==> config.mk <==
export PLATFORM = asap7
export DESIGN_NAME = seg7_scan_driver
export DESIGN_NICKNAME = d
export VERILOG_FILES = /design/src/rtl/seg7_pkg.sv /design/src/rtl/bin2bcd_seq.sv /design/src/rtl/seg7_scan_driver.sv
export SDC_FILE = /design/constraint.sdc
export NUM_CORES = 1
export LEC_CHECK = 0
export BUFFER_PORTS_ARGS = -buffer_cell BUFx2_ASAP7_75t_R
export CORE_MARGIN = 2
export CORE_UTILIZATION = 50
export CORNER = TC
export CTS_BUF_LIST = BUFx4_ASAP7_75t_R BUFx8_ASAP7_75t_R
export DETAILED_ROUTE_END_ITERATION = 16
export PLACE_DENSITY_LB_ADDON = 0.08
export SLEW_MARGIN = 0
export SYNTH_ARGS = -nofsm -noshare
export SYNTH_HDL_FRONTEND = slang
export SYNTH_HIERARCHICAL = 1
export SYNTH_MINIMUM_KEEP_SIZE = 0
export SYNTH_SLANG_ARGS = --single-unit
==> constraint.sdc <==
# times in ps, capacitances in fF
create_clock -name clock -period 380 [get_ports clock]
set_input_delay 38 -clock clock [delete_from_list [all_inputs] [get_ports clock]]
set_output_delay 38 -clock clock [all_outputs]
set_load 0.5 [all_outputs]
==> src/rtl/seg7_pkg.sv <==
`default_nettype none
// ============================================================================
// Package     : seg7_pkg
// Description : Segment codes, digit indices and display-word layout shared
//               by the time-of-day counter and the 7-segment scan driver.
// Revision    : 1.0 - initial release
// ============================================================================
package seg7_pkg;

    // Segment order is {g,f,e,d,c,b,a}, active-high.
    localparam logic [6:0] SEG_0     = 7'h3F;
    localparam logic [6:0] SEG_1     = 7'h06;
    localparam logic [6:0] SEG_2     = 7'h5B;
    localparam logic [6:0] SEG_3     = 7'h4F;
    localparam logic [6:0] SEG_4     = 7'h66;
    localparam logic [6:0] SEG_5     = 7'h6D;
    localparam logic [6:0] SEG_6     = 7'h7D;
    localparam logic [6:0] SEG_7     = 7'h07;
    localparam logic [6:0] SEG_8     = 7'h7F;
    localparam logic [6:0] SEG_9     = 7'h6F;
    localparam logic [6:0] SEG_BLANK = 7'h00;
    localparam logic [6:0] SEG_DASH  = 7'h40;

    localparam logic [1:0] DIGIT_MIN_U = 2'd0;
    localparam logic [1:0] DIGIT_MIN_T = 2'd1;
    localparam logic [1:0] DIGIT_HR_U  = 2'd2;
    localparam logic [1:0] DIGIT_HR_T  = 2'd3;

    localparam int DW_WIDTH     = 12;
    localparam int DW_VALID_BIT = 11;
    localparam int DW_HOUR_LSB  = 6;
    localparam int DW_HOUR_W    = 5;
    localparam int DW_MIN_LSB   = 0;
    localparam int DW_MIN_W     = 6;

    localparam logic [4:0] HOUR_MAX = 5'd23;
    localparam logic [5:0] MIN_MAX  = 6'd59;

    typedef enum logic {
        CONV_IDLE = 1'b0,
        CONV_BUSY = 1'b1
    } conv_state_t;

    function automatic logic [6:0] bcd_to_seg(input logic [3:0] val);
        logic [6:0] seg;
        case (val)
            4'd0:    seg = SEG_0;
            4'd1:    seg = SEG_1;
            4'd2:    seg = SEG_2;
            4'd3:    seg = SEG_3;
            4'd4:    seg = SEG_4;
            4'd5:    seg = SEG_5;
            4'd6:    seg = SEG_6;
            4'd7:    seg = SEG_7;
            4'd8:    seg = SEG_8;
            4'd9:    seg = SEG_9;
            default: seg = SEG_DASH;
        endcase
        return seg;
    endfunction

endpackage
`default_nettype wire

==> src/rtl/bin2bcd_seq.sv <==
`default_nettype none
// ============================================================================
// Module      : bin2bcd_seq
// Description : Sequential 6-bit binary to two-digit BCD converter using
//               repeated subtract-10; results held until the next start.
// Revision    : 1.0 - initial release
// ============================================================================
module bin2bcd_seq
    import seg7_pkg::*;
(
    input  logic       clock,
    input  logic       reset,
    input  logic       start,
    input  logic [5:0] bin,
    output logic [3:0] tens,
    output logic [3:0] units,
    output logic       done
);

    conv_state_t r_state, w_state_n;
    logic [5:0]  r_rem,   w_rem_n;
    logic [3:0]  r_acc,   w_acc_n;
    logic [3:0]  r_tens,  w_tens_n;
    logic [3:0]  r_units, w_units_n;
    logic        r_done,  w_done_n;

    always_ff @(posedge clock or posedge reset) begin
        if (reset) begin
            r_state <= CONV_IDLE;
            r_rem   <= '0;
            r_acc   <= '0;
            r_tens  <= '0;
            r_units <= '0;
            r_done  <= 1'b0;
        end else begin
            r_state <= w_state_n;
            r_rem   <= w_rem_n;
            r_acc   <= w_acc_n;
            r_tens  <= w_tens_n;
            r_units <= w_units_n;
            r_done  <= w_done_n;
        end
    end

    // A new start always restarts, even mid-conversion.
    always_comb begin
        w_state_n = r_state;
        w_rem_n   = r_rem;
        w_acc_n   = r_acc;
        w_tens_n  = r_tens;
        w_units_n = r_units;
        w_done_n  = 1'b0;
        if (start) begin
            w_rem_n   = bin;
            w_acc_n   = '0;
            w_state_n = CONV_BUSY;
        end else if (r_state == CONV_BUSY) begin
            if (r_rem >= 6'd10) begin
                w_rem_n = r_rem - 6'd10;
                w_acc_n = r_acc + 4'd1;
            end else begin
                w_tens_n  = r_acc;
                w_units_n = r_rem[3:0];
                w_done_n  = 1'b1;
                w_state_n = CONV_IDLE;
            end
        end
    end

    assign tens  = r_tens;
    assign units = r_units;
    assign done  = r_done;

endmodule
`default_nettype wire

==> src/rtl/seg7_scan_driver.sv <==
`default_nettype none
// ============================================================================
// Module      : seg7_scan_driver
// Description : Multiplexed 4-digit HH:MM 7-segment driver with per-frame
//               snapshot, sequential BCD conversion and tear-free updates.
// Revision    : 1.0 - initial release
// ============================================================================
module seg7_scan_driver
    import seg7_pkg::*;
#(
    parameter int SCAN_DIV_W     = 10,
    parameter bit SEG_ACTIVE_LOW = 1'b0,
    parameter bit LZ_BLANK       = 1'b1
)(
    input  logic                clock,
    input  logic                reset,
    input  logic [DW_WIDTH-1:0] data_show,
    input  logic [2:0]          byte_status,
    output logic [6:0]          segment,
    output logic [3:0]          bytee
);

    localparam logic [6:0] SEG_OFF = SEG_ACTIVE_LOW ? 7'h7F : 7'h00;

    logic [SCAN_DIV_W-1:0] r_cnt;
    logic [1:0]            r_digit;
    logic [DW_WIDTH-1:0]   r_shadow;
    logic                  r_start;
    logic                  r_hr_rdy, r_min_rdy;
    logic [3:0][6:0]       r_disp;
    logic [3:0][6:0]       w_disp_n;

    logic                  w_cnt_zero, w_snap, w_frame_end;
    logic [DW_HOUR_W-1:0]  w_hour;
    logic [DW_MIN_W-1:0]   w_min;
    logic                  w_valid;
    logic [3:0]            w_hr_t, w_hr_u, w_min_t, w_min_u;
    logic                  w_hr_done, w_min_done;
    logic [1:0]            w_sel;
    logic [6:0]            w_seg;

    assign w_cnt_zero  = (r_cnt == '0);
    assign w_snap      = (r_digit == DIGIT_HR_T) && w_cnt_zero;
    assign w_frame_end = (r_digit == DIGIT_HR_T) && (&r_cnt);

    assign w_valid = r_shadow[DW_VALID_BIT];
    assign w_hour  = r_shadow[DW_HOUR_LSB +: DW_HOUR_W];
    assign w_min   = r_shadow[DW_MIN_LSB +: DW_MIN_W];

    always_ff @(posedge clock or posedge reset) begin
        if (reset) begin
            r_cnt   <= '0;
            r_digit <= DIGIT_MIN_U;
        end else begin
            r_cnt <= r_cnt + 1'b1;
            if (&r_cnt) begin
                r_digit <= r_digit + 2'd1;
            end
        end
    end

    // Snapshot one dwell before the frame boundary so conversion completes in time.
    always_ff @(posedge clock or posedge reset) begin
        if (reset) begin
            r_shadow  <= '0;
            r_start   <= 1'b0;
            r_hr_rdy  <= 1'b0;
            r_min_rdy <= 1'b0;
        end else begin
            r_start <= w_snap;
            if (w_snap) begin
                r_shadow <= data_show;
            end
            if (r_start) begin
                r_hr_rdy  <= 1'b0;
                r_min_rdy <= 1'b0;
            end else begin
                if (w_hr_done)  r_hr_rdy  <= 1'b1;
                if (w_min_done) r_min_rdy <= 1'b1;
            end
        end
    end

    bin2bcd_seq u_hr_bcd (
        .clock (clock),
        .reset (reset),
        .start (r_start),
        .bin   ({1'b0, w_hour}),
        .tens  (w_hr_t),
        .units (w_hr_u),
        .done  (w_hr_done)
    );

    bin2bcd_seq u_min_bcd (
        .clock (clock),
        .reset (reset),
        .start (r_start),
        .bin   (w_min),
        .tens  (w_min_t),
        .units (w_min_u),
        .done  (w_min_done)
    );

    always_comb begin
        w_disp_n = {4{SEG_BLANK}};
        if (w_valid) begin
            if ((w_hour > HOUR_MAX) || (w_min > MIN_MAX)) begin
                w_disp_n = {4{SEG_DASH}};
            end else begin
                w_disp_n[DIGIT_MIN_U] = bcd_to_seg(w_min_u);
                w_disp_n[DIGIT_MIN_T] = bcd_to_seg(w_min_t);
                w_disp_n[DIGIT_HR_U]  = bcd_to_seg(w_hr_u);
                w_disp_n[DIGIT_HR_T]  = (LZ_BLANK && (w_hr_t == 4'd0)) ? SEG_BLANK
                                                                      : bcd_to_seg(w_hr_t);
            end
        end
    end

    // Display regs change only at the frame boundary, so a frame is never mixed.
    always_ff @(posedge clock or posedge reset) begin
        if (reset) begin
            r_disp <= {4{SEG_BLANK}};
        end else if (w_frame_end && r_hr_rdy && r_min_rdy) begin
            r_disp <= w_disp_n;
        end
    end

    assign w_sel = byte_status[2] ? byte_status[1:0] : r_digit;
    assign w_seg = r_disp[w_sel];

    always_ff @(posedge clock or posedge reset) begin
        if (reset) begin
            segment <= SEG_OFF;
            bytee   <= 4'b0000;
        end else begin
            segment <= SEG_ACTIVE_LOW ? ~w_seg : w_seg;
            bytee   <= w_cnt_zero ? 4'b0000 : (4'b0001 << w_sel);
        end
    end

endmodule
`default_nettype wire
# Word-level counts from Yosys, hierarchy flattened
# Memories as Yosys holds them, arrays and structs flattened.
# Index checks and enable logic that the tools add are counted.
[word_totals]
ff_bits = 106
latchBits = 0
ram_bits = 0
mem_bits_ro = 448
inputBits = 17
memories = 4
[memory_table]
columns = ["memory", "words", "word_bits", "read_ports", "rd_ports_with_merged_regs", "write_ports", "line_no", "source"]
rows = [
  ["(name not given)", 16, 7, 1, 0, 0, "seg7_pkg.sv:46", "case (val)"],
  ["(name not given)", 16, 7, 1, 0, 0, "seg7_pkg.sv:46", ""],
  ["(name not given)", 16, 7, 1, 0, 0, "seg7_pkg.sv:46", ""],
  ["(name not given)", 16, 7, 1, 0, 0, "seg7_pkg.sv:46", ""],
]
[op_classes]
n_addsub = 6
mul = 0
div = 0
order_cmp = 5
n_eq_ne = 1
shifts = 1
muxes = 35
bitwise = 3
reduce_logical = 18
[op_table]
columns = ["op", "count"]
rows = [
  ["$mux W28", 2],
  ["$mux W6", 6],
  ["$mux W4", 7],
  ["$mux W1", 16],
  ["$bmux W7 S2", 1],
  ["$mux W7", 2],
  ["$ge A6 B4 Y1 const B", 2],
  ["$reduce_bool A2 Y1", 6],
  ["$sub A6 B4 Y6 const B", 2],
  ["$add A10 B1 Y10 const B", 1],
  ["$logic_not A10 Y1", 1],
  ["$reduce_and A10 Y1", 1],
  ["$add A4 B1 Y4 const B", 2],
  ["$gt A6 B6 Y1 const B", 1],
  ["$reduce_and A3 Y1", 2],
  ["$gt A5 B5 Y1 const B", 1],
  ["$logic_and A1 B1 Y1", 4],
  ["$logic_not A4 Y1", 1],
  ["$reduce_and A2 Y1", 2],
  ["$shl A1 B2 Y4 const A", 1],
  ["$lt A2 B3 Y1 const B", 1],
  ["$not A1 Y1", 3],
  ["$add A2 B1 Y2 const B", 1],
  ["$eq A2 B2 Y1 const B", 1],
  ["2 further kinds", 2],
]

# Logic depth before layout (Yosys ltp)
# Gate-level depths: netlist of the first run.
[logic_depth]
depth_word = 4
mapped_depth = 7
ltp_nobuf = 6

# By module
# Netlist of the first run, hierarchy kept.
[modules_own_cells]
columns = ["mod", "n_inst", "cells_per_inst", "area_each_um2", "seq_area_each_um2"]
rows = [
  ["seg7_scan_driver", 1, 377, 53.961, 25.019],
  ["bin2bcd_seq", 2, 97, 14.726, 7.582],
]

# Worst setup path before layout of the first run
# OpenSTA, ideal clock, no wires.
[synth_path]
path_type = "register -> register"
from = "reg r_cnt[0]"
to = "reg r_disp[14] (netlist name)"
setup_time_ps = 28.1
t_arrival_ps = 259.6
required_ps = 351.9
setup_slack_ps = 92.3
stages_incl_launch_ff = 7
path_cell_list = "DFFASRHQNx1 > OR5x1 > OR4x1 > BUFx3 > BUFx6f > OR3x1 > OAI22x1"
[synth_between]
elab_chain_len = 4
[synth_rtl]
columns = ["item", "line_no", "source"]
rows = [
  ["start, declared", "seg7_scan_driver.sv:25", "logic [SCAN_DIV_W-1:0] r_cnt;"],
  ["start signal, assigned", "seg7_scan_driver.sv:55", "r_cnt <= r_cnt + 1'b1;"],
  ["$reduce_and A10 Y1", "seg7_scan_driver.sv:44", "assign w_frame_end = (r_digit == DIGIT_HR_T) && (&r_cnt);"],
  ["$logic_and A1 B1 Y1", "seg7_scan_driver.sv:44", ""],
  ["$logic_and A1 B1 Y1 (2 in a row)", "seg7_scan_driver.sv:123", "end else if (w_frame_end && r_hr_rdy && r_min_rdy) begin"],
  ["end signal, assigned", "seg7_scan_driver.sv:122", "r_disp <= {4{SEG_BLANK}};"],
  ["end signal, assigned", "seg7_scan_driver.sv:124", "r_disp <= w_disp_n;"],
  ["end, declared", "seg7_scan_driver.sv:30", "logic [3:0][6:0] r_disp;"],
]
# Every way passes these cells.
# A chain may end at the register's enable or synchronous reset.

# Final worst setup path of the first run
# Same ends and word-level chain as after synthesis.

==> run_results.csv, run 1 <==
group,metric,value,unit
pwr,p_sw_frac,0.328,
die,core_area,163,µm²
worst_setup_path,path_cells,"OR5x1 -> OR4x1 -> BUFx6f -> OR3x1 -> OAI22x1",
finish,finalNonFillerCells,799,
finish,diodes,0,
clocking,cts_max_level,3,
clocking,numClockSinks,106,
clocking,cts_buffers,9,
finish,area_growth,11.7,%
worst_setup_path,slowest_delay,84,ps
drt,drt_wl_total,1360,µm
logic_synthesis,synth_cell_types,33,
worst_setup_path,cp-end-kind,"flip-flop",
worst_setup_path,cpMaxStageDelayCell,"DFFASRHQNx1",
logic_synthesis,avgSynthCellArea,0.146,µm²
clocking,clockRootBuffer,"BUFx4",
pwr,comb_power_share,0.083,
clocking,path_clk_slew,29,ps
timing,drv_slew,0,
grt,grt_pass1_wl,2290,µm
finish,nFillCells,873,
worst_setup_path,cp.arrival,356,ps
grt,grt_use_total,0.0600,
clocking,cts_tree,"built",
logic_synthesis,syn-instance-count,571,
drt,vias,5137,
pwr,p_sw,0.000127,W
place,hpwlAfterDp,1010,µm
grt,grt_max_degree,44,
timing,clock_skew,4.87,ps
logic_synthesis,ys_async_sr_fraction,1.00,
pwr,p_int,0.000261,W
pwr,seq_power_share,0.480,
timing,tightest_slew,192,ps
pwr,power_density,4170,nW/µm²
pwr,total_power,0.000388,W
place,port-buffer-count,27,
drt,drc,0,
timing,grt_setup_unrepaired,"false",
place,dp_slack,78.8,ps
logic_synthesis,synth.yosys.seq_area_share,0.482,
timing,setup_viol,0,
worst_setup_path,required,426,ps
die,dieArea,286,µm²
timing,hold_viol_final,0,
die,io_pins,28,
drt,routedWlPerCell,1.70,µm
logic_synthesis,ys_top_cells_by_area,"DFFASRHQNx1, OA21x2, INVx1, AOI21x1, AO21x1",
logic_synthesis,synth_flop_cell,"DFFASRHQNx1",
run_status,outcome,"completed",
logic_synthesis,syn_area,83.4,µm²
logic_synthesis,yosys_warnings,34,
drt,viasPerCell,6.43,
logic_synthesis,ys_ff_latch,106,
worst_setup_path,worstSetupPathType,"flip-flop to flip-flop",
pwr,power.leakage,73.2,nW
drt,drtPass1Iterations,3,
timing,timing.final.crit_share,0.816,
timing,period_minus_slack,310,ps
die,num_rows,47,
timing,final.setup.tns,0,ps
clocking,insertion_delay,67,ps
pwr,peakVddDrop,2.03,mV
logic_synthesis,synth_top_area_frac,0.482,
logic_synthesis,synth_top_area_cell,"DFFASRHQNx1",
grt,grt_pass1_vias,4794,
finish,nets,717,
timing,max_freq,3.23,GHz
job,drv_cap,0,
clocking,cts_resized,0,
hold_path,hold_class,"input port to flip-flop",
clocking,clockBufferDepth,2,
grt,grt_overflow,0,
timing,fin_ws,70.1,ps
drt,first_iter_violations,149,
timing,slew_headroom,0.400,
finish,final_util,0.571,
pwr,p_clk_frac,0.437,
die,start_util,0.511,
worst_setup_path,cp-start-kind,"flip-flop",
die,die_h,16.9,µm
drt,ant_nets,0,
worst_setup_path,worstPathMaxFanout,43,
worst_setup_path,cpLargestDelayFamily,"simple AND/OR/NAND/NOR gates",
place,placed_cells,771,
finish,drive_gt1_frac,0.309,
clocking,ctsHoldBuffers,12,
logic_synthesis,synthMostInstantiatedCell,"DFFASRHQNx1",
worst_setup_path,crit_buf_inv,1,
place,gp_congestion,0.565,
clocking,cts_setup_buffers,0,
logic_synthesis,synth_commonest_cells,"DFFASRHQNx1, INVx1, OA21x2",
die,die_w,16.9,µm
-- logic make-up (layout without fill, tap and decap cells) --
logic type / Yosys count / after routing / synth area share
compound gates: 160 / 160 / 0.216
simple gates: 159 / 159 / 0.178
buf+inv: 118 / 149 / 0.0771
flops: 106 / 106 / 0.482
xor+xnor: 21 / 21 / 0.0404
other cells: 4 / 107 / 0.00210
fa+ha+maj: 3 / 3 / 0.00472
-- registers in the layout (all words and copies together) (netlist names) --
signal / cells
u_hr_bcd/done: 1
u_hr_bcd/tens: 4
u_hr_bcd/units: 4
u_min_bcd/tens: 4
r_shadow: 12
r_cnt: 10
r_digit: 2
r_hr_rdy: 1
u_min_bcd/r_acc: 4
r_min_rdy: 1
bytee: 4
u_hr_bcd/r_acc: 4
segment: 7
u_min_bcd/r_rem: 6
u_min_bcd/units: 4
r_start: 1
u_min_bcd/r_state: 1
r_disp: 28
u_hr_bcd/r_state: 1
u_min_bcd/done: 1
u_hr_bcd/r_rem: 6
-- layer usage --
layer / GRT usage / vias up / wire length, µm
M1: - / 2022 / -
M7: 0 / - / 0
M2: 0.141 / 2927 / 568
M3: 0.118 / 172 / 681
M5: 0.0175 / 0 / 26
M6: 0 / 0 / 0
M4: 0.0157 / 16 / 84
-- final cells by class --
type	count	area, µm²	area share
Sequential cell	106	40.2	0.431
Multi-Input combinational cell	343	36.6	0.393
Tie cell	107	4.68	0.0502
Inverter	90	3.99	0.0429
Timing Repair Buffer	43	3.37	0.0361
Tap cell	94	2.74	0.0294
Clock buffer	11	1.27	0.0136
Clock inverter	5	0.335	0.00360
-- tightest hold or removal path: stages --
cell and delay, ps:
BUFx2 15, BUFx2 17, OA21x2 22
-- placed cells by master (no fill, tap or decap), types with 20 or more instances in the layout --
cell type    netlist  layout
OR2x2             20      20
BUFx2             20      39
AND2x2            27      27
DFFASRHQNx1      106     106
OA21x2            63      63
AND3x1            23      23
TIEHIx1            3     106
AOI21x1           27      27
AO21x1            34      34
NAND2x1           28      28
INVx1             87      86
-- per-stage QoR --
step / cell area [µm²] / hold slack [ps]
3_5_place_dp: 90.7 / 59.3
4_1_cts: 93.2 / 2.94
5_1_grt: 93.2 / 0.238
3_3_place_gp: 90.7 / 58.7
6_report: 93.2 / 5.69
2_1_floorplan: 87.9 / 48.7
-- worst paths after layout --
path                                           startpoint                             end  slack (ps)  depth (start not counted)
setup reg to reg                       r_cnt[0]$_DFF_PP0_          r_disp[14]$_DFFE_PP0P_          70                          5
hold / removal                               data_show[6]         r_shadow[6]$_DFFE_PP0P_           6                          3
setup / recovery                       r_cnt[0]$_DFF_PP0_          r_disp[14]$_DFFE_PP0P_          70                          5
hold reg to reg            u_min_bcd/r_rem[0]$_DFFE_PP0P_  u_min_bcd/units[0]$_DFFE_PP0P_          57                          1
min in group asynchronous                           reset  u_min_bcd/r_rem[5]$_DFFE_PP0P_          14                          2
max in group asynchronous                           reset              r_cnt[7]$_DFF_PP0_         271                          3
-- power groups by stage --
stage / sequential [W] / combinational, W / clock, W
4_1_cts: 0.000186 / 0.0000322 / 0.000172
5_1_grt: 0.000186 / 0.0000350 / 0.000183
2_1_floorplan: 0.000193 / 0.0000224 / 0
3_3_place_gp: 0.000193 / 0.0000299 / 0
6_report: 0.000186 / 0.0000322 / 0.000170
3_5_place_dp: 0.000193 / 0.0000301 / 0
Note: power is estimated with default switching activity, not from simulation.
==> run 2, diff against run 1 <==
ABC_AREA = 1   (was not set)
clock period = 265 ps   (was 380 ps; I/O delays follow)
==> run 2 against run 1 <==
Net effect: non-clock buffer count increased by 45; via count increased by 11%; synthesized cell count increased by 13%; die area increased by 8.4%; combinational power increased by 94%; maximum frequency increased by 21%; synthesized area increased by 11%; design area increased by 14%; critical path depth increased by 2; setup slack got worse by 61 ps; first-iteration DRC count decreased by 6.0%; wire length increased by 13%; critical path type unchanged; critical endpoint is now r_disp[8]$_DFFE_PP0P_; largest cell class is now multi-input gates; largest power group unchanged.
==> run_results.csv, run 2 <==
group,metric,value,unit
worst_setup_path,reg2reg_slack,9,ps
die,core_area,179,µm²
timing,tightest_slew,179,ps
timing,timing.final.crit_share,0.965,
die,io_pins,28,
timing,final.setup.tns,0,ps
timing,drv_slew,0,
logic_synthesis,syn_area,92.7,µm²
logic_synthesis,synth.yosys.seq_area_share,0.433,
logic_synthesis,synth_commonest_cells,"INVx1, OAI21x1, DFFASRHQNx1",
clocking,cts_tree,"built",
die,start_util,0.517,
die,num_rows,49,
hold_path,hold_class,"input port to flip-flop",
logic_synthesis,ys_async_sr_fraction,1.00,
timing,slew_headroom,0.442,
worst_setup_path,worstRegToRegCells,7,
worst_setup_path,required,313,ps
place,gp_congestion,0.537,
grt,grt_pass1_vias,5325,
finish,largestRegisters,"r_disp x28, r_shadow x12, r_cnt x10",
grt,grt_use_total,0.0633,
logic_synthesis,synth_flop_cell,"DFFASRHQNx1",
logic_synthesis,ys_ff_latch,106,
hold_path,min_to,"r_shadow[0]$_DFFE_PP0P_",
drt,viasPerCell,6.14,
finish,most-common-layout-cells,"INVx1, OAI21x1, DFFASRHQNx1, TIEHIx1, NAND2x1",
worst_setup_path,worstPathMaxFanout,10,
drt,routedWlPerCell,1.66,µm
timing,holdWs,13.3,ps
drt,drc,0,
pwr,total_power,0.000588,W
finish,nFillCells,957,
drt,drt_wl_total,1540,µm
timing,max_freq,3.91,GHz
logic_synthesis,avgSynthCellArea,0.143,µm²
place,hpwlAfterDp,1180,µm
clocking,cts_buffers,9,
timing,setup_viol,0,
grt,grt_max_degree,56,
logic_synthesis,synthMostInstantiatedCell,"INVx1",
logic_synthesis,syn-instance-count,648,
pwr,p_int,0.000372,W
finish,area_growth,14.9,%
pwr,power_density,5520,nW/µm²
logic_synthesis,synth_top_area_cell,"DFFASRHQNx1",
timing,clock_skew,5.02,ps
clocking,clockBufferDepth,2,
worst_setup_path,cp.arrival,304,ps
timing,period_minus_slack,256,ps
pwr,comb_power_share,0.106,
logic_synthesis,synth_cell_types,34,
clocking,cts_max_level,3,
clocking,path_clk_slew,32,ps
pwr,power.leakage,83.6,nW
drt,drtPass1Iterations,3,
pwr,p_sw,0.000215,W
logic_synthesis,yosys_warnings,34,
logic_synthesis,synth_top_area_frac,0.433,
hold_path,min_delay_path_depth,5,
clocking,insertion_delay,68,ps
worst_setup_path,cp-end-kind,"flip-flop",
grt,grt_overflow,0,
run_status,outcome,"completed",
hold_path,worstHoldStart,"data_show[0]",
pwr,p_sw_frac,0.366,
finish,drive_gt1_frac,0.212,
pwr,peakVddDrop,2.21,mV
clocking,clockRootBuffer,"BUFx4",
worst_setup_path,worstSetupPathType,"flip-flop to flip-flop",
worst_setup_path,timing.rr.end,"r_disp[8]$_DFFE_PP0P_",
finish,largest_reg_flops,28,
logic_synthesis,ys_top_cells_by_area,"DFFASRHQNx1, OAI21x1, NAND2x1, INVx1, NOR2x1",
die,die_w,17.6,µm
finish,diodes,0,
place,port-buffer-count,27,
drt,ant_nets,0,
grt,grt_pass1_wl,2580,µm
die,die_h,17.6,µm
job,drv_cap,0,
finish,final_common_cell,"INVx1",
die,dieArea,310,µm²
timing,hold_viol_final,0,
drt,vias,5696,
worst_setup_path,rr_startpoint,"r_cnt[0]$_DFF_PP0_",
finish,nets,842,
clocking,numClockSinks,106,
pwr,p_clk_frac,0.419,
finish,top_register,"r_disp",
drt,first_iter_violations,140,
pwr,seq_power_share,0.474,
worst_setup_path,cp-start-kind,"flip-flop",
run 2: critical path: stages, from the launching register on:
cell and delay (ps):
DFFASRHQNx1 76, NOR2x2 24, NAND2x2 27, NOR2x2 24, NAND3x2 24, BUFx10 31
OAI21x1 14, OAI21x1 10
run 2: routing by layer:
metal	track usage	vias up	routed length, µm
M7	0	-	0
M6	0	0	0
M5	0.0141	0	22
M4	0.0158	20	97
M3	0.131	185	803
M2	0.146	3209	619
M1	-	2282	-
run 2: kinds of logic after synthesis:
kind of cell           count (synthesis)  synth area share
flip-flops                           106             0.433
XOR/XNOR                              17            0.0296
other                                  4           0.00189
AO/OA/AOI/OAI                        197             0.245
buffers and inverters                156            0.0991
AND/OR/NAND/NOR                      168             0.191
run 2: how the worst max path moves through the flow:
stage | startpoint | end | slack [ps]
after floorplan | r_cnt[3]$_DFF_PP0_ | r_shadow[0]$_DFFE_PP0P_ | 15
after global placement | r_cnt[0]$_DFF_PP0_ | r_disp[8]$_DFFE_PP0P_ | 8
after detailed placement | r_cnt[0]$_DFF_PP0_ | r_disp[8]$_DFFE_PP0P_ | 3
after CTS | r_cnt[0]$_DFF_PP0_ | r_disp[8]$_DFFE_PP0P_ | 2
after global routing | r_shadow[9]$_DFFE_PP0P_ | r_disp[22]$_DFFE_PP0P_ | -2
final | r_cnt[0]$_DFF_PP0_ | r_disp[8]$_DFFE_PP0P_ | 9
run 2: layout make-up:
class / count / area, µm² / share of cell area
multi-input cells: 382 / 43.4 / 0.407
flip-flops and latches: 106 / 40.2 / 0.377
repair buffers: 88 / 7.84 / 0.0736
inverters: 131 / 5.99 / 0.0562
tie cells: 107 / 4.68 / 0.0439
well taps: 98 / 2.86 / 0.0268
clock buffers: 9 / 0.919 / 0.00862
clock inverters: 7 / 0.656 / 0.00616
run 2: timing repair:
action | 4_1_cts | 5_1_grt
setup buffers | 0 | 7
resized for setup | 0 | 9
endpoints found under the hold margin | 30 | 0
hold buffers | 27 | 0
setup endpoints to repair | 0 | 48
run 2: metrics by stage:
step	instances	util	instance area, µm²	setup slack [ps]
after global placement	877	0.567	102	8.09
after floorplan	751	-	97.2	15.0
final	928	0.594	107	9.18
after detailed placement	877	0.567	102	3.19
after CTS	920	0.587	105	1.84
after global routing	928	0.594	107	-1.69
run 2: power by group through the flow:
stage / Combinational (W) / Sequential [W] / Clock, W
after detailed placement: 0.0000551 / 0.000289 / 0
final: 0.0000625 / 0.000279 / 0.000247
after floorplan: 0.0000415 / 0.000289 / 0
after CTS: 0.0000616 / 0.000279 / 0.000251
after global routing: 0.0000670 / 0.000279 / 0.000264
after global placement: 0.0000549 / 0.000289 / 0
==> run 3, diff against run 2 <==
--- a/config.mk
+++ b/config.mk
@@ -10,3 +10,3 @@
 export CORE_MARGIN = 2
-export CORE_UTILIZATION = 50
+export CORE_UTILIZATION = 55
 export CORNER = TC
==> constraint.sdc (replaced) <==
# times in ps, capacitances in fF
create_clock -name clock -period 265 [get_ports clock]
set_input_delay 13.25 -clock clock [delete_from_list [all_inputs] [get_ports clock]]
set_output_delay 13.25 -clock clock [all_outputs]
set_load 0.5 [all_outputs]
==> run 3 against run 2 <==
Net effect: the flow now finishes with violations (negative setup slack); first-iteration DRC count is 21% lower; clock skew rose by 0.33 ps; register-to-register slack lost 9.8 ps; sequential share of layout area increased by 0.057 points; via count up 1.2%; sequential power about the same; combinational power up 1%; clock power shrank 3%; total power down 0.93%; highest routed layer unchanged.
==> run_results.csv, run 3 (synthesized netlist as in run 2, its figures left out) <==
group,metric,value,unit
run_status,outcome,"finished with violations",
run_status,violations,"negative setup slack",
place,gp_congestion,0.535,
timing,timing.final.crit_share,1.00,
grt,grt_use_total,0.0676,
grt,grt_max_degree,47,
timing,setup_viol,4,
clocking,numClockSinks,106,
timing,period_minus_slack,266,ps
drt,routedWlPerCell,1.63,µm
timing,hold_viol_final,0,
die,io_pins,28,
hold_path,worstHoldStart,"data_show[7]",
finish,fin_area,106,µm²
timing,tightest_slew,173,ps
hold_path,min_to,"r_shadow[7]$_DFFE_PP0P_",
drt,vias,5763,
finish,largest_reg_flops,28,
drt,first_iter_violations,110,
worst_setup_path,required,312,ps
drt,drtPass1Iterations,3,
clocking,cts_max_level,3,
timing,clock_skew,5.35,ps
place,hpwlAfterDp,1160,µm
place,placed_area,102,µm²
finish,diodes,0,
die,die_w,17.0,µm
worst_setup_path,worstSetupPathType,"flip-flop to flip-flop",
place,port-buffer-count,27,
worst_setup_path,worstPathMaxFanout,30,
drt,drc,0,
hold_path,hold_class,"input port to flip-flop",
clocking,clockBufferDepth,2,
hold_path,min_delay_path_depth,5,
grt,grt_overflow,0,
clocking,insertion_delay,67,ps
clocking,clockRootBuffer,"BUFx4",
worst_setup_path,worstRegToRegCells,7,
timing,max_freq,3.77,GHz
timing,holdWs,1.33,ps
clocking,cts_tree,"built",
pwr,power.leakage,83.1,nW
drt,drt_wl_total,1520,µm
grt,grt_pass1_wl,2580,µm
clocking,cts_buffers,9,
finish,final_common_cell,"INVx1",
timing,final.setup.tns,-2.10,ps
pwr,power_density,5480,nW/µm²
worst_setup_path,cp-start-kind,"flip-flop",
finish,nets,848,
die,dieArea,288,µm²
job,drv_cap,0,
timing,slew_headroom,0.459,
die,core_area,164,µm²
die,die_h,17.0,µm
timing,fin_ws,-0.597,ps
die,num_rows,47,
die,start_util,0.566,
pwr,total_power,0.000583,W
finish,area_growth,14.8,%
clocking,path_clk_slew,29,ps
timing,drv_slew,0,
drt,viasPerCell,6.20,
finish,drive_gt1_frac,0.213,
worst_setup_path,timing.rr.end,"r_disp[3]$_DFFE_PP0P_",
finish,top_register,"r_disp",
worst_setup_path,rr_startpoint,"r_cnt[0]$_DFF_PP0_",
timing,grt_setup_unrepaired,"true",
worst_setup_path,cp.arrival,313,ps
pwr,peakVddDrop,2.80,mV
finish,largestRegisters,"r_disp x28, r_shadow x12, r_cnt x10",
grt,grt_pass1_vias,5459,
drt,ant_nets,0,
finish,most-common-layout-cells,"INVx1, OAI21x1, DFFASRHQNx1, TIEHIx1, NAND2x1",
worst_setup_path,reg2reg_slack,-0.6,ps
worst_setup_path,cp-end-kind,"flip-flop",
==> run 3: critical path, stage by stage, from the launching register on <==
cell and delay, ps:
DFFASRHQNx1 72, NOR2x2 24, NAND2x2 27, NOR2x2 24, NAND3x1 19, BUFx10 34, OAI21x1 19, OAI21x1 10
==> run 3: area by class of cell <==
type,instances,area (µm²)
clock buffers,11,1.20
clock inverters,5,0.350
fillers,851,57.4
inverters,131,5.99
multi-input cells,382,43.2
flip-flops and latches,106,40.2
well taps,94,2.74
tie cells,107,4.68
repair buffers,94,8.08
==> run 3: power breakdown <==
group / total, W / switching [W] / internal [W] / leakage (nW)
Sequential: 0.000279 / 0.00000230 / 0.000277 / 15.7
Clock: 0.000240 / 0.000152 / 0.0000873 / 1.79
Combinational: 0.0000634 / 0.0000436 / 0.0000198 / 65.6
Total: 0.000583 / 0.000198 / 0.000384 / 83.1
==> run 3: timing repair <==
item	in CTS	in global routing
hold buffers	33	0
pin swaps	0	4
endpoints found under the hold margin	72	0
gates resized for setup	3	1
setup buffers	1	4
setup endpoints to repair	28	40
==> run 3: through the flow <==
step | worst slack (ps) | std cells | utilization
final | -0.597 | 930 | 0.650
after CTS | 3.85 | 926 | 0.647
after floorplan | 15.0 | 751 | -
after detailed placement | -4.90 | 876 | 0.622
after global routing | -7.85 | 930 | 0.650
after global placement | 0.740 | 876 | 0.622
==> run 3: how the worst max path moves through the flow <==
stage | slack (ps) | end | startpoint | cells after the start
floorplan | 15 | r_shadow[0]$_DFFE_PP0P_ | r_cnt[3]$_DFF_PP0_ | 6
global placement | 0.7 | r_disp[9]$_DFFE_PP0P_ | r_cnt[0]$_DFF_PP0_ | 7
detailed placement | -5 | r_disp[3]$_DFFE_PP0P_ | r_cnt[0]$_DFF_PP0_ | 7
CTS | 4 | r_disp[3]$_DFFE_PP0P_ | r_cnt[5]$_DFF_PP0_ | 7
global route | -8 | r_disp[12]$_DFFE_PP0P_ | r_cnt[0]$_DFF_PP0_ | 7
finish | -0.6 | r_disp[3]$_DFFE_PP0P_ | r_cnt[0]$_DFF_PP0_ | 7
==> run 3: layer usage <==
metal / track usage / wire [µm] / share of wire / vias up
M1: - / - / - / 2296
M2: 0.154 / 579 / 0.38 / 3238
M3: 0.142 / 810 / 0.53 / 206
M4: 0.0150 / 100 / 0.066 / 23
M5: 0.0163 / 25 / 0.016 / 0
M6: 0 / 0 / 0 / 0
M7: 0 / 0 / 0 / -
